## config.mk

```make
export PLATFORM = asap7
export DESIGN_NAME = orao_video_fetch
export DESIGN_NICKNAME = d
export VERILOG_FILES = /design/src/rtl/orao_video_pkg.sv /design/src/rtl/orao_video_timing.sv /design/src/rtl/orao_video_fetch.sv
export SDC_FILE = /design/constraint.sdc
export NUM_CORES = 1
export LEC_CHECK = 0
export BUFFER_PORTS_ARGS = -buffer_cell BUFx2_ASAP7_75t_R
export CAP_MARGIN = 20
export CORE_ASPECT_RATIO = 1.4
export CORE_MARGIN = 1.5
export CORE_UTILIZATION = 37
export CORNER = BC
export CTS_BUF_LIST = BUFx8_ASAP7_75t_R BUFx16f_ASAP7_75t_R
export DETAILED_ROUTE_END_ITERATION = 6
export GPL_TIMING_DRIVEN = 0
export PLACE_DENSITY = 0.68
export SYNTH_ARGS = -nofsm -noshare
export SYNTH_HDL_FRONTEND = slang
export SYNTH_SLANG_ARGS = --single-unit
export TNS_END_PERCENT = 100
```

## constraint.sdc

```tcl
# times in ps, capacitances in fF
create_clock -name clk_pixel -period 347 [get_ports clk_pixel]
set_input_delay 17.35 -clock clk_pixel [delete_from_list [all_inputs] [get_ports clk_pixel]]
set_output_delay 17.35 -clock clk_pixel [all_outputs]
set_load 0.5 [all_outputs]
```

## src/rtl/orao_video_pkg.sv

```systemverilog
// Shared constants for the Orao video front end: default 640x480@60 timing,
// Orao window geometry and a span-decode helper used by the raster decode.
package orao_video_pkg;

  localparam int VGA_H_VISIBLE = 640;
  localparam int VGA_H_FRONT   = 16;
  localparam int VGA_H_SYNC    = 96;
  localparam int VGA_H_BACK    = 48;
  localparam int VGA_V_VISIBLE = 480;
  localparam int VGA_V_FRONT   = 10;
  localparam int VGA_V_SYNC    = 2;
  localparam int VGA_V_BACK    = 33;

  localparam int H_TOTAL = VGA_H_VISIBLE + VGA_H_FRONT + VGA_H_SYNC + VGA_H_BACK;
  localparam int V_TOTAL = VGA_V_VISIBLE + VGA_V_FRONT + VGA_V_SYNC + VGA_V_BACK;

  localparam int ORAO_W         = 256;
  localparam int ORAO_H         = 256;
  localparam int BYTES_PER_LINE = 32;
  localparam int ADDR_W         = 13;
  localparam int CNT_W          = 10;

  localparam logic SYNC_ACTIVE = 1'b0;

  typedef logic [CNT_W-1:0] count_t;

  // True when value lies in [start, start+len)
  function automatic logic in_span(input count_t value, input int start, input int len);
    return (value >= CNT_W'(start)) && (value < CNT_W'(start + len));
  endfunction

endpackage

```

## src/rtl/orao_video_timing.sv

```systemverilog
// Raster counters plus registered sync/enable/frame_start; exposes the
// live counters and the Orao window flags to the fetch pipeline.
module orao_video_timing
  import orao_video_pkg::*;
#(
  parameter int H_VISIBLE = VGA_H_VISIBLE,
  parameter int H_FRONT   = VGA_H_FRONT,
  parameter int H_SYNC    = VGA_H_SYNC,
  parameter int H_BACK    = VGA_H_BACK,
  parameter int V_VISIBLE = VGA_V_VISIBLE,
  parameter int V_FRONT   = VGA_V_FRONT,
  parameter int V_SYNC    = VGA_V_SYNC,
  parameter int V_BACK    = VGA_V_BACK,
  parameter int X0        = 192,
  parameter int Y0        = 112
) (
  input  logic       clk_pixel,
  input  logic       reset,
  output count_t     hcount,
  output count_t     vcount,
  output logic       in_win,
  output logic       win_line,
  output logic       hsync,
  output logic       vsync,
  output logic       de,
  output logic       frame_start
);

  localparam int H_TOT = H_VISIBLE + H_FRONT + H_SYNC + H_BACK;
  localparam int V_TOT = V_VISIBLE + V_FRONT + V_SYNC + V_BACK;

  count_t hcount_r;
  count_t vcount_r;
  logic   h_last_s;
  logic   v_last_s;
  logic   hs_act_s;
  logic   vs_act_s;
  logic   de_s;
  logic   win_col_s;

  // Decode of the current counter position
  always_comb begin
    h_last_s  = (hcount_r == CNT_W'(H_TOT - 1));
    v_last_s  = (vcount_r == CNT_W'(V_TOT - 1));
    hs_act_s  = in_span(hcount_r, H_VISIBLE + H_FRONT, H_SYNC);
    vs_act_s  = in_span(vcount_r, V_VISIBLE + V_FRONT, V_SYNC);
    de_s      = (hcount_r < CNT_W'(H_VISIBLE)) && (vcount_r < CNT_W'(V_VISIBLE));
    win_col_s = in_span(hcount_r, X0, ORAO_W);
    win_line  = in_span(vcount_r, Y0, ORAO_H);
    in_win    = win_col_s && win_line;
  end

  // Horizontal and vertical raster counters
  always_ff @(posedge clk_pixel) begin
    if (reset) begin
      hcount_r <= '0;
      vcount_r <= '0;
    end else if (h_last_s) begin
      hcount_r <= '0;
      vcount_r <= v_last_s ? '0 : vcount_r + CNT_W'(1);
    end else begin
      hcount_r <= hcount_r + CNT_W'(1);
    end
  end

  // Registered outputs describe the position held before this edge
  always_ff @(posedge clk_pixel) begin
    if (reset) begin
      hsync       <= ~SYNC_ACTIVE;
      vsync       <= ~SYNC_ACTIVE;
      de          <= 1'b0;
      frame_start <= 1'b0;
    end else begin
      hsync       <= hs_act_s ? SYNC_ACTIVE : ~SYNC_ACTIVE;
      vsync       <= vs_act_s ? SYNC_ACTIVE : ~SYNC_ACTIVE;
      de          <= de_s;
      frame_start <= (hcount_r == '0) && (vcount_r == '0);
    end
  end

  assign hcount = hcount_r;
  assign vcount = vcount_r;

endmodule

```

## src/rtl/orao_video_fetch.sv

```systemverilog
// Orao video fetch: issues 32 byte addresses per window line, captures the
// returned bytes and shifts them out LSB-first as 1-bit pixels.
module orao_video_fetch
  import orao_video_pkg::*;
#(
  parameter int H_VISIBLE = VGA_H_VISIBLE,
  parameter int H_FRONT   = VGA_H_FRONT,
  parameter int H_SYNC    = VGA_H_SYNC,
  parameter int H_BACK    = VGA_H_BACK,
  parameter int V_VISIBLE = VGA_V_VISIBLE,
  parameter int V_FRONT   = VGA_V_FRONT,
  parameter int V_SYNC    = VGA_V_SYNC,
  parameter int V_BACK    = VGA_V_BACK,
  parameter int X0        = 192,
  parameter int Y0        = 112,
  parameter int INVERT    = 0
) (
  input  logic              clk_pixel,
  input  logic              reset,
  output logic [ADDR_W-1:0] dispAddr,
  input  logic [7:0]        dispData,
  output logic              pixel,
  output logic              hsync,
  output logic              vsync,
  output logic              de,
  output logic              frame_start
);

  // Address goes out three clocks ahead of the byte's first pixel
  localparam int   FETCH_START = X0 - 3;
  localparam int   FETCH_SPAN  = BYTES_PER_LINE * 8;
  localparam logic INV_BIT     = (INVERT != 0) ? 1'b1 : 1'b0;

  count_t     hcount_s;
  count_t     vcount_s;
  logic       in_win_s;
  logic       win_line_s;
  count_t     fetch_h_s;
  logic       fetch_span_s;
  logic       issue_s;
  logic       load_s;
  logic [4:0] byte_idx_s;
  logic [7:0] y_rel_s;
  logic [7:0] shift_r;

  orao_video_timing #(
    .H_VISIBLE (H_VISIBLE),
    .H_FRONT   (H_FRONT),
    .H_SYNC    (H_SYNC),
    .H_BACK    (H_BACK),
    .V_VISIBLE (V_VISIBLE),
    .V_FRONT   (V_FRONT),
    .V_SYNC    (V_SYNC),
    .V_BACK    (V_BACK),
    .X0        (X0),
    .Y0        (Y0)
  ) u_timing (
    .clk_pixel   (clk_pixel),
    .reset       (reset),
    .hcount      (hcount_s),
    .vcount      (vcount_s),
    .in_win      (in_win_s),
    .win_line    (win_line_s),
    .hsync       (hsync),
    .vsync       (vsync),
    .de          (de),
    .frame_start (frame_start)
  );

  // Fetch slot decode: slot 0 issues the address, slot 2 captures the byte
  always_comb begin
    fetch_h_s    = hcount_s - CNT_W'(FETCH_START);
    fetch_span_s = win_line_s && in_span(hcount_s, FETCH_START, FETCH_SPAN);
    issue_s      = fetch_span_s && (fetch_h_s[2:0] == 3'd0);
    load_s       = fetch_span_s && (fetch_h_s[2:0] == 3'd2);
    byte_idx_s   = fetch_h_s[7:3];
    y_rel_s      = 8'(vcount_s - CNT_W'(Y0));
  end

  // Address sequencing, byte shifter and pixel register
  always_ff @(posedge clk_pixel) begin
    if (reset) begin
      dispAddr <= '0;
      shift_r  <= 8'h00;
      pixel    <= 1'b0;
    end else begin
      if (issue_s) begin
        dispAddr <= {y_rel_s, byte_idx_s};
      end
      if (load_s) begin
        shift_r <= dispData;
      end else if (in_win_s) begin
        shift_r <= {1'b0, shift_r[7:1]};
      end
      pixel <= in_win_s ? (shift_r[0] ^ INV_BIT) : 1'b0;
    end
  end

endmodule
```

==> results of run 1 <==
## worst paths after layout
check,from,end,depth (start not counted)
setup / recovery,u_timing.hcount[0],u_timing.vcount[8],6
hold reg to reg,dispAddr[0],dispAddr[0],1
hold / removal,dispData[4],shift_r[4],3
setup reg to reg,u_timing.hcount[0],u_timing.vcount[8],6
## logic make-up (layout without fill, tap and decap cells)
logic type | after synthesis | count (layout) | synth area share [%]
AOI/OAI and AO/OA | 47 | 47 | 15.7
xor gates and xnor gates | 17 | 17 | 8.04
DFF | 46 | 46 | 39.3
buffers and inverters | 50 | 85 | 8.77
and+or+nand+nor | 103 | 103 | 28.1
## worst register-to-register path, delay by kind of cell, from the launching register on
family	cells	stage delay, ps
xor+xnor	1	26
simple gates	4	134
buf+inv	1	19
flops	1	53
## metrics by stage
stage / worst slack [ps] / hold WS (ps) / util [%] / power (W)
2_1_floorplan: 115 / 32.0 / - / 0.000224
5_1_grt: 104 / 3.17 / 44.1 / 0.000371
6_report: 110 / 4.25 / 44.1 / 0.000363
3_5_place_dp: 107 / 40.2 / 42.9 / 0.000229
4_1_cts: 111 / 3.98 / 44.1 / 0.000365
3_3_place_gp: 108 / 40.2 / 42.9 / 0.000229
## Yosys cell counts
cell and n:
XNOR2x1 1, OA21x2 2, NOR2x1 5, AND2x2 20, AO21x1 13, OA211x2 10, XNOR2x2 4, OR2x2 5
NAND3x1 2, OAI21x1 10, NAND2x1 20, BUFx3 5, OR3x1 12, XOR2x2 12, OR5x1 3, AND2x4 1
OR4x1 7, AND4x1 8, AND3x1 18, OA31x2 1, AO32x1 7, DFFHQNx1 46, BUFx2 14, INVx1 29
AND5x1 1, BUFx4f 1, AOI21x1 1, AOI211x1 3, BUFx6f 1, OR5x2 1
## final cells by class
class | instances | area (um^2) | share of cell area (%)
Multi-Input combinational cell | 167 | 17.7 | 44.7
Inverter | 29 | 1.27 | 3.21
Timing Repair Buffer | 27 | 1.97 | 4.98
Sequential cell | 46 | 13.4 | 33.9
Buffer | 21 | 1.72 | 4.35
Tap cell | 82 | 2.39 | 6.05
Clock buffer | 5 | 0.875 | 2.21
Clock inverter | 3 | 0.204 | 0.516
## state kept, by name, summed over array words and instances, names as in the netlist, 8 cells and up
name,count
u_timing.vcount,10
dispAddr,13
u_timing.hcount,10
shift_r,8
## power groups by stage
| stage | registers (W) | logic (W) | clock network (W) |
|---|---|---|---|
| 5_1_grt | 0.000203 | 0.0000204 | 0.000148 |
| 2_1_floorplan | 0.000210 | 0.0000146 | 0 |
| 4_1_cts | 0.000203 | 0.0000195 | 0.000142 |
| 3_3_place_gp | 0.000210 | 0.0000194 | 0 |
| 6_report | 0.000203 | 0.0000194 | 0.000140 |
| 3_5_place_dp | 0.000210 | 0.0000194 | 0 |
## per-layer routing
layer / vias to the layer above / track usage (%) / part of all wire, %
M1: 957 / - / -
M2: 1185 / 9.62 / 39
M3: 89 / 10.5 / 53
M4: 23 / 1.11 / 4.0
M5: 0 / 2.07 / 3.9
M6: 0 / 0 / 0
M7: - / 0 / 0
==> results.json, run 1 <==
{
  "p_leak_nw": 26.3,
  "syn-num-nets": 273,
  "clock_latency_ps": 38,
  "grt_start_max_net_pins": 15,
  "r2r_slack_ps": 110,
  "p_sw_share_pct": 22.5,
  "mostFrequentLayoutCells": "46 x DFFHQNx1, 41 x BUFx2, 30 x INVx1, 20 x AND2x2, 20 x NAND2x1",
  "vias_per_cell": 5.93,
  "arrival_ps": 268,
  "fillers": 447,
  "hold_path.class": "primary input to register",
  "wirelength_um": 596,
  "root_buffer": "BUFx8",
  "grt_pass1_wl_um": 1010,
  "cp_slowest_cell": "DFFHQNx1",
  "hold_viol": 0,
  "post-place-cells": 372,
  "relSlewSlack_pct": 78.7,
  "ys_warn_count": 1,
  "dieArea_um2": 160,
  "ys_seq_area_share_pct": 39.3,
  "layout_commonest_cell": "DFFHQNx1",
  "seqPwrFrac_pct": 56.0,
  "path_clk_slew_ps": 14,
  "peakVddDrop_mv": 2.84,
  "crit_chain": "OR5x2 -> OR5x1 -> BUFx3 -> OR4x1 -> XOR2x2 -> AND2x2",
  "syn_avg_cell_area_um2": 0.130,
  "drv_cap": 0,
  "synth_cell_types": 30,
  "numCtsBuffers": 5,
  "place_congestion": 0.510,
  "post-dp-hpwl_um": 455,
  "first_pass_iters": 3,
  "wl_m2_um": 232,
  "synth_top_cell_by_area": "DFFHQNx1",
  "worst_pin_slew_ps": 68.3,
  "htree_levels": 2,
  "rsz0062_at_grt": "no",
  "fin_skew_ps": 2.21,
  "setup_viol": 0,
  "antenna_cells": 0,
  "p_comb_share_pct": 5.3,
  "ctsResizeCount": 0,
  "die_w_um": 11.1,
  "fin_crit_ps": 237,
  "final_cells": 380,
  "syn_inst": 263,
  "synth_top_area_share_pct": 39.3,
  "synthTopCellsByArea": "DFFHQNx1 39%, XOR2x2 5.6%, AND2x2 5.1%",
  "cp_top_family": "simple AND/OR/NAND/NOR gates",
  "placed_area_um2": 38.4,
  "clkSinkCount": 46,
  "cts_setup_buffers": 0,
  "yosys_register_bits": 46,
  "power.density_mw_per_mm2": 9180,
  "drtAntennaViolNets": 0,
  "switching_power_w": 0.0000816,
  "cp.required_ps": 378,
  "slew_viol_final": 0,
  "critPathLaunchType": "register",
  "worstPathMaxFanout": 8,
  "wl_m3_um": 316,
  "track_usage_pct": 4.84,
  "cts_max_path_buffers": 2,
  "fin_nets": 307,
  "p_int_w": 0.000281,
  "min_period_over_period_pct": 68.4,
  "grt_pass1_vias": 2288,
  "stdcell_area_um2": 39.5,
  "cp-end-kind": "register",
  "crit_buf_inv": 1,
  "worstSetupPathType": "register to register",
  "drive_above_1_share_pct": 37.2,
  "area_growth_pct": 16.0,
  "timing.fmax_mhz": 4210,
  "crit_path_max_incr_delay_ps": 53,
  "netlist_area_um2": 34.1,
  "rows": 41,
  "pwr-share-clk_pct": 38.7,
  "tns_ps": 0,
  "wl_m4_um": 24,
  "globalRouteOverflowTotal": 0,
  "route.detailed.drc": 0,
  "cts_tree": "built",
  "cts-hold-fix-buffers": 0,
  "drt_iter0_markers": 54,
  "io_pins": 28,
  "num_vias": 2254,
  "run_status": "completed",
  "portBuffers": 27,
  "start_util_pct": 38.0,
  "core_um2": 89.7,
  "wl_per_cell_um": 1.57,
  "die_h_um": 14.4
}
Note: power is estimated with default switching activity, not from simulation.
==> run 2, diff against run 1 <==
- ABC_AREA: unset -> 1
- clock period: 347 -> 220 ps (I/O delays scaled with it)
==> results.json, run 2 <==
{
  "run_status": "finished with violations",
  "violations": "hold timing",
  "largest-register": "dispAddr",
  "setup_viol": 0,
  "synthTopCellsByArea": "DFFHQNx1 32%, NAND3x1 10%, AOI21x1 9.4%",
  "synth_top_area_share_pct": 31.9,
  "synth-xor-area-share_pct": 4.20,
  "num_vias": 2758,
  "io_pins": 28,
  "critPathLaunchType": "register",
  "vias_per_cell": 5.71,
  "track_usage_pct": 4.90,
  "rows": 46,
  "ys_seq_area_share_pct": 31.9,
  "grt_start_max_net_pins": 15,
  "path_clk_slew_ps": 16,
  "relSlewSlack_pct": 72.6,
  "r2r_slack_ps": 9,
  "timing.fmax_mhz": 4750,
  "synth_most_common_cell": "INVx1",
  "synth_compound_area_share_pct": 20.8,
  "fin_crit_ps": 211,
  "syn_inst": 345,
  "tns_ps": 0,
  "antenna_cells": 0,
  "fin_nets": 400,
  "syn-num-nets": 355,
  "worst_pin_slew_ps": 87.6,
  "core_um2": 111,
  "drive_above_1_share_pct": 26.9,
  "p_leak_nw": 31.4,
  "mostFrequentLayoutCells": "65 x INVx1, 44 x DFFHQNx1, 41 x BUFx2, 34 x AOI21x1, 32 x NAND2x1",
  "cp-end-kind": "register",
  "first_pass_iters": 4,
  "drtAntennaViolNets": 0,
  "wl_per_cell_um": 1.47,
  "p_int_w": 0.000478,
  "htree_levels": 2,
  "pwr-share-clk_pct": 42.6,
  "dieArea_um2": 187,
  "min_period_over_period_pct": 95.8,
  "p_sw_share_pct": 22.0,
  "netlist_area_um2": 42.0,
  "hold_path.class": "primary input to register",
  "die_h_um": 15.6,
  "portBuffers": 27,
  "fin_skew_ps": 3.58,
  "ys_warn_count": 1,
  "switching_power_w": 0.000135,
  "worstSetupPathType": "register to register",
  "slew_viol_final": 0,
  "synth_cell_types": 27,
  "yosys.area_share.simple_pct": 32.4,
  "area_growth_pct": 17.0,
  "globalRouteOverflowTotal": 0,
  "hold_ws_ps": -0.608,
  "arrival_ps": 237,
  "numCtsBuffers": 5,
  "cp.required_ps": 246,
  "route.detailed.drc": 0,
  "drt_iter0_markers": 42,
  "wirelength_um": 712,
  "placed_area_um2": 46.7,
  "peakVddDrop_mv": 5.25,
  "largest_reg_flops": 13,
  "post-dp-hpwl_um": 563,
  "seqPwrFrac_pct": 52.2,
  "ys_async_sr_fraction_pct": 0,
  "grt_pass1_vias": 2732,
  "synth_top_cell_by_area": "DFFHQNx1",
  "root_buffer": "BUFx8",
  "grt_pass1_wl_um": 1220,
  "cp_slowest_cell": "DFFHQNx1",
  "place_congestion": 0.544,
  "fin_util_pct": 44.2,
  "start_util_pct": 37.8,
  "worstPathMaxFanout": 6,
  "synth_ff_type": "DFFHQNx1",
  "synth_adder_area_share_pct": 0,
  "crit_path_max_incr_delay_ps": 52,
  "p_comb_share_pct": 5.3,
  "ys_top_cells_by_count": "66 x INVx1, 46 x DFFHQNx1, 34 x AOI21x1, 34 x NAND2x1, 27 x NAND3x1",
  "synth_comb_area_leader": "simple AND/OR/NAND/NOR gates",
  "rsz0062_at_grt": "no",
  "layout_commonest_cell": "INVx1",
  "clock_latency_ps": 39,
  "yosys_register_bits": 46,
  "drv_cap": 0,
  "syn_avg_cell_area_um2": 0.122,
  "clkSinkCount": 46,
  "hold_viol": 1,
  "crit_chain": "NOR2x1 -> INVx1 -> NOR2x1 -> NAND2x1 -> INVx1 -> AO21x1 -> AOI21x1 -> NAND2x1 -> AOI21x1",
  "power.density_mw_per_mm2": 12500,
  "cts_tree": "built",
  "die_w_um": 12.0,
  "cts_max_path_buffers": 2,
  "stdcell_area_um2": 49.2
}
run 2: cell count changes in the layout (fill, tap and decap cells not counted), sizes merged, moves of 13 or more:
cell   delta
AOI21    +33
INV      +39
NAND2    +16
NAND3    +25
NOR2     +18
OAI21    +13
run 2: cells by family (layout without fill, tap and decap cells):
kind of cell | after synthesis | after routing
AND/OR/NAND/NOR | 126 | 126
buffers and inverters | 84 | 130
AO/OA/AOI/OAI | 78 | 78
flip-flops | 46 | 46
XOR/XNOR | 11 | 11
run 2: layer usage:
metal,share of wire (%),track usage (%),wire length [um],up-vias
M7,0,0,0,-
M6,0,0,0,0
M5,3.4,1.93,24,0
M4,4.8,1.29,34,18
M3,54,11.1,387,81
M2,38,9.27,267,1466
M1,-,-,-,1193
run 2: worst paths after layout:
kind,start,to,cells past startpoint
setup / recovery,u_timing.vcount[1],u_timing.vcount[9],9
hold / removal,dispData[1],shift_r[1],5
setup reg to reg,u_timing.vcount[1],u_timing.vcount[9],9
hold reg to reg,dispAddr[9],dispAddr[9],1
run 2: metrics by stage:
step                power [W]  cells  worst slack, ps
floorplan            0.000352    345            -6.31
global placement     0.000360    464            -25.1
detailed placement   0.000361    464            -26.7
CTS                  0.000616    480            0.730
global route         0.000626    483           0.0290
finish               0.000613    483             9.29
run 2: layout make-up:
cell class / count / area, um^2
Buffer: 15 / 1.46
Clock buffer: 6 / 1.20
Clock inverter: 2 / 0.117
Fill cell: 592 / 62.2
Inverter: 69 / 3.09
Multi-Input combinational cell: 215 / 24.2
Sequential cell: 46 / 13.4
Tap cell: 92 / 2.68
Timing Repair Buffer: 38 / 2.96
run 2: power groups by stage:
| stage | combinational, W | sequential [W] | clock (W) |
|---|---|---|---|
| finish | 0.0000324 | 0.000320 | 0.000261 |
| floorplan | 0.0000222 | 0.000330 | 0 |
| detailed placement | 0.0000300 | 0.000331 | 0 |
| global placement | 0.0000299 | 0.000330 | 0 |
| CTS | 0.0000325 | 0.000320 | 0.000264 |
| global route | 0.0000346 | 0.000320 | 0.000271 |
run 2: critical path: cells and delay by family, from the launching register on:
kind / cells / cell delay (ps)
and+or+nand+nor: 4 / 78
DFF: 1 / 52
AOI/OAI and AO/OA: 3 / 38
buffers and inverters: 2 / 29
run 2: what timing repair did:
action / in CTS / in global routing
endpoints found under the hold margin: 6 / 0
gates cloned: 0 / 0
hold buffers: 6 / 0
setup endpoints to repair: 21 / 25
setup buffers: 2 / 3
pin swaps: 1 / 0
resized for setup: 2 / 3
==> run 3, diff against run 2 <==
- ABC_AREA: 1 -> unset
- SYNTH_HIERARCHICAL: unset -> 1
- SYNTH_MINIMUM_KEEP_SIZE: unset -> 0
==> results.json, run 3 <==
{
  "syn_inst": 290,
  "cp_slowest_cell": "DFFHQNx2",
  "area_growth_pct": 21.7,
  "synth_top_area_share_pct": 36.2,
  "drt_iter0_markers": 82,
  "synth_most_common_cell": "INVx1",
  "track_usage_pct": 4.82,
  "p_leak_nw": 31.8,
  "start_util_pct": 37.9,
  "root_buffer": "BUFx8",
  "rsz0062_at_grt": "yes",
  "rows": 43,
  "largest_reg_flops": 13,
  "switching_power_w": 0.000124,
  "grt_start_max_net_pins": 14,
  "ys_seq_area_share_pct": 36.2,
  "cp-end-kind": "register",
  "fillers": 493,
  "timing.final.ws_setup_ps": -2.45,
  "die_w_um": 11.5,
  "clkSinkCount": 46,
  "synth_top_cell_by_area": "DFFHQNx1",
  "critPathLaunchType": "register",
  "dieArea_um2": 170,
  "relSlewSlack_pct": 84.2,
  "place_congestion": 0.509,
  "globalRouteOverflowTotal": 0,
  "finalPower_w": 0.000570,
  "arrival_ps": 252,
  "ys_warn_count": 33,
  "grt_pass1_vias": 2433,
  "top_layer_used": "M5",
  "r2r_slack_ps": -2,
  "die_h_um": 14.8,
  "synth_ff_type": "DFFHQNx1",
  "numCtsBuffers": 5,
  "crit_buf_inv": 2,
  "min_period_over_period_pct": 101,
  "fin_crit_ps": 222,
  "worstSetupPathType": "register to register",
  "dp_slack_ps": -22.5,
  "mostFrequentLayoutCells": "43 x INVx1, 43 x DFFHQNx1, 42 x BUFx2, 21 x BUFx3, 20 x AND2x2",
  "p_comb_share_pct": 6.2,
  "post-dp-hpwl_um": 488,
  "wirelength_um": 678,
  "fin_skew_ps": 1.98,
  "netlist_area_um2": 37.1,
  "wl_per_cell_um": 1.56,
  "worst_pin_slew_ps": 50.6,
  "first_pass_iters": 2,
  "yosys_register_bits": 46,
  "num_vias": 2542,
  "multiInputGateArea_um2": 19.8,
  "wl_m2_um": 266,
  "cp.required_ps": 250,
  "ys_top_cells_by_count": "50 x INVx1, 46 x DFFHQNx1, 20 x AND2x2",
  "drtAntennaViolNets": 0,
  "peakVddDrop_mv": 4.32,
  "clock_latency_ps": 37,
  "crit_chain": "OR3x1 -> AOI21x1 -> OA21x2 -> INVx2 -> OR5x1 -> AOI211x1 -> BUFx3 -> AND2x2 -> OA21x2",
  "pwr-share-clk_pct": 37.4,
  "wl_m3_um": 360,
  "largest-register": "dispAddr",
  "route.detailed.drc": 0,
  "cpMostUsedCell": "OA21x2",
  "htree_levels": 2,
  "drive_above_1_share_pct": 46.9,
  "cts_max_path_buffers": 2,
  "core_um2": 97.8,
  "cts_tree": "built",
  "drv_cap": 0,
  "seqPwrFrac_pct": 56.4,
  "path_clk_slew_ps": 13,
  "syn_avg_cell_area_um2": 0.128,
  "syn-num-nets": 300,
  "crit_path_max_incr_delay_ps": 43,
  "hold_viol": 0,
  "synthTopCellsByArea": "DFFHQNx1 36%, INVx1 5.9%, AND2x2 4.7%",
  "violations": "setup timing",
  "worstPathMaxFanout": 5,
  "stdcell_area_um2": 45.2,
  "p_sw_share_pct": 21.8,
  "vias_per_cell": 5.83,
  "wl_m4_um": 28,
  "io_pins": 28,
  "placed_area_um2": 41.7,
  "ys_async_sr_fraction_pct": 0,
  "antenna_cells": 0,
  "portBuffers": 27,
  "fin_nets": 359,
  "hold_path.class": "primary input to register",
  "run_status": "finished with violations",
  "timing.fmax_mhz": 4500,
  "p_int_w": 0.000446,
  "grt_pass1_wl_um": 1110,
  "cp_top_family": "simple AND/OR/NAND/NOR gates",
  "slew_viol_final": 0,
  "synth_cell_types": 36,
  "setup_viol": 4,
  "seq_area_um2": 13.5,
  "power.density_mw_per_mm2": 12600
}
run 3: power by group through the flow:
stage               registers [W]   logic, W  clock network (W)
global route             0.000321  0.0000375           0.000227
floorplan                0.000332  0.0000168                  0
CTS                      0.000321  0.0000316           0.000218
finish                   0.000321  0.0000356           0.000213
global placement         0.000333  0.0000248                  0
detailed placement       0.000333  0.0000251                  0
run 3: kinds of logic after synthesis:
logic type / share of synthesized area (%)
simple gates: 28.2
buf+inv: 11.2
compound gates: 20.1
flops: 36.2
xor+xnor: 4.32
run 3: area by class of cell:
| type | count | area share (%) |
|---|---|---|
| Multi-Input combinational cell | 176 | 43.8 |
| Inverter | 50 | 5.13 |
| Tap cell | 86 | 5.55 |
| Clock inverter | 3 | 0.355 |
| Sequential cell | 46 | 29.8 |
| Buffer | 17 | 4.07 |
| Clock buffer | 5 | 1.94 |
| Timing Repair Buffer | 53 | 9.30 |
run 3: per-stage QoR:
stage          hold WS [ps]  instances  setup TNS [ps]  util (%)
4_1_cts               0.903        428           -21.0      45.5
6_report              0.502        436           -7.46      46.2
2_1_floorplan          5.73        290            -111         -
3_3_place_gp           29.2        403            -355      42.7
3_5_place_dp           29.8        403            -365      42.7
5_1_grt               0.101        436           -48.6      46.2
run 3: final timing paths:
check / start / to / depth (start not counted)
max: u_timing/vcount[4] / shift_r[1] / 9
min: reset / shift_r[7] / 3
max reg2reg: u_timing/vcount[4] / shift_r[1] / 9
min reg2reg: shift_r[0] / pixel / 2
run 3: metal layers:
layer | track usage, % | vias up
M7 | 0 | -
M6 | 0 | 0
M5 | 1.79 | 0
M4 | 1.01 | 22
M3 | 10.5 | 90
M2 | 9.96 | 1336
M1 | - | 1094
run 3: tightest hold or removal path, delay by kind of cell:
kind / cells / cell delay, ps
AOI/OAI and AO/OA: 1 / 8
buffers and inverters: 2 / 29
run 3: what timing repair did:
action,CTS,global route
setup endpoints to repair,21,26
setup buffers,10,7
hold buffers,4,3
endpoints found under the hold margin,4,3
cloned,3,0
resized for setup,7,4
pin swaps,2,6
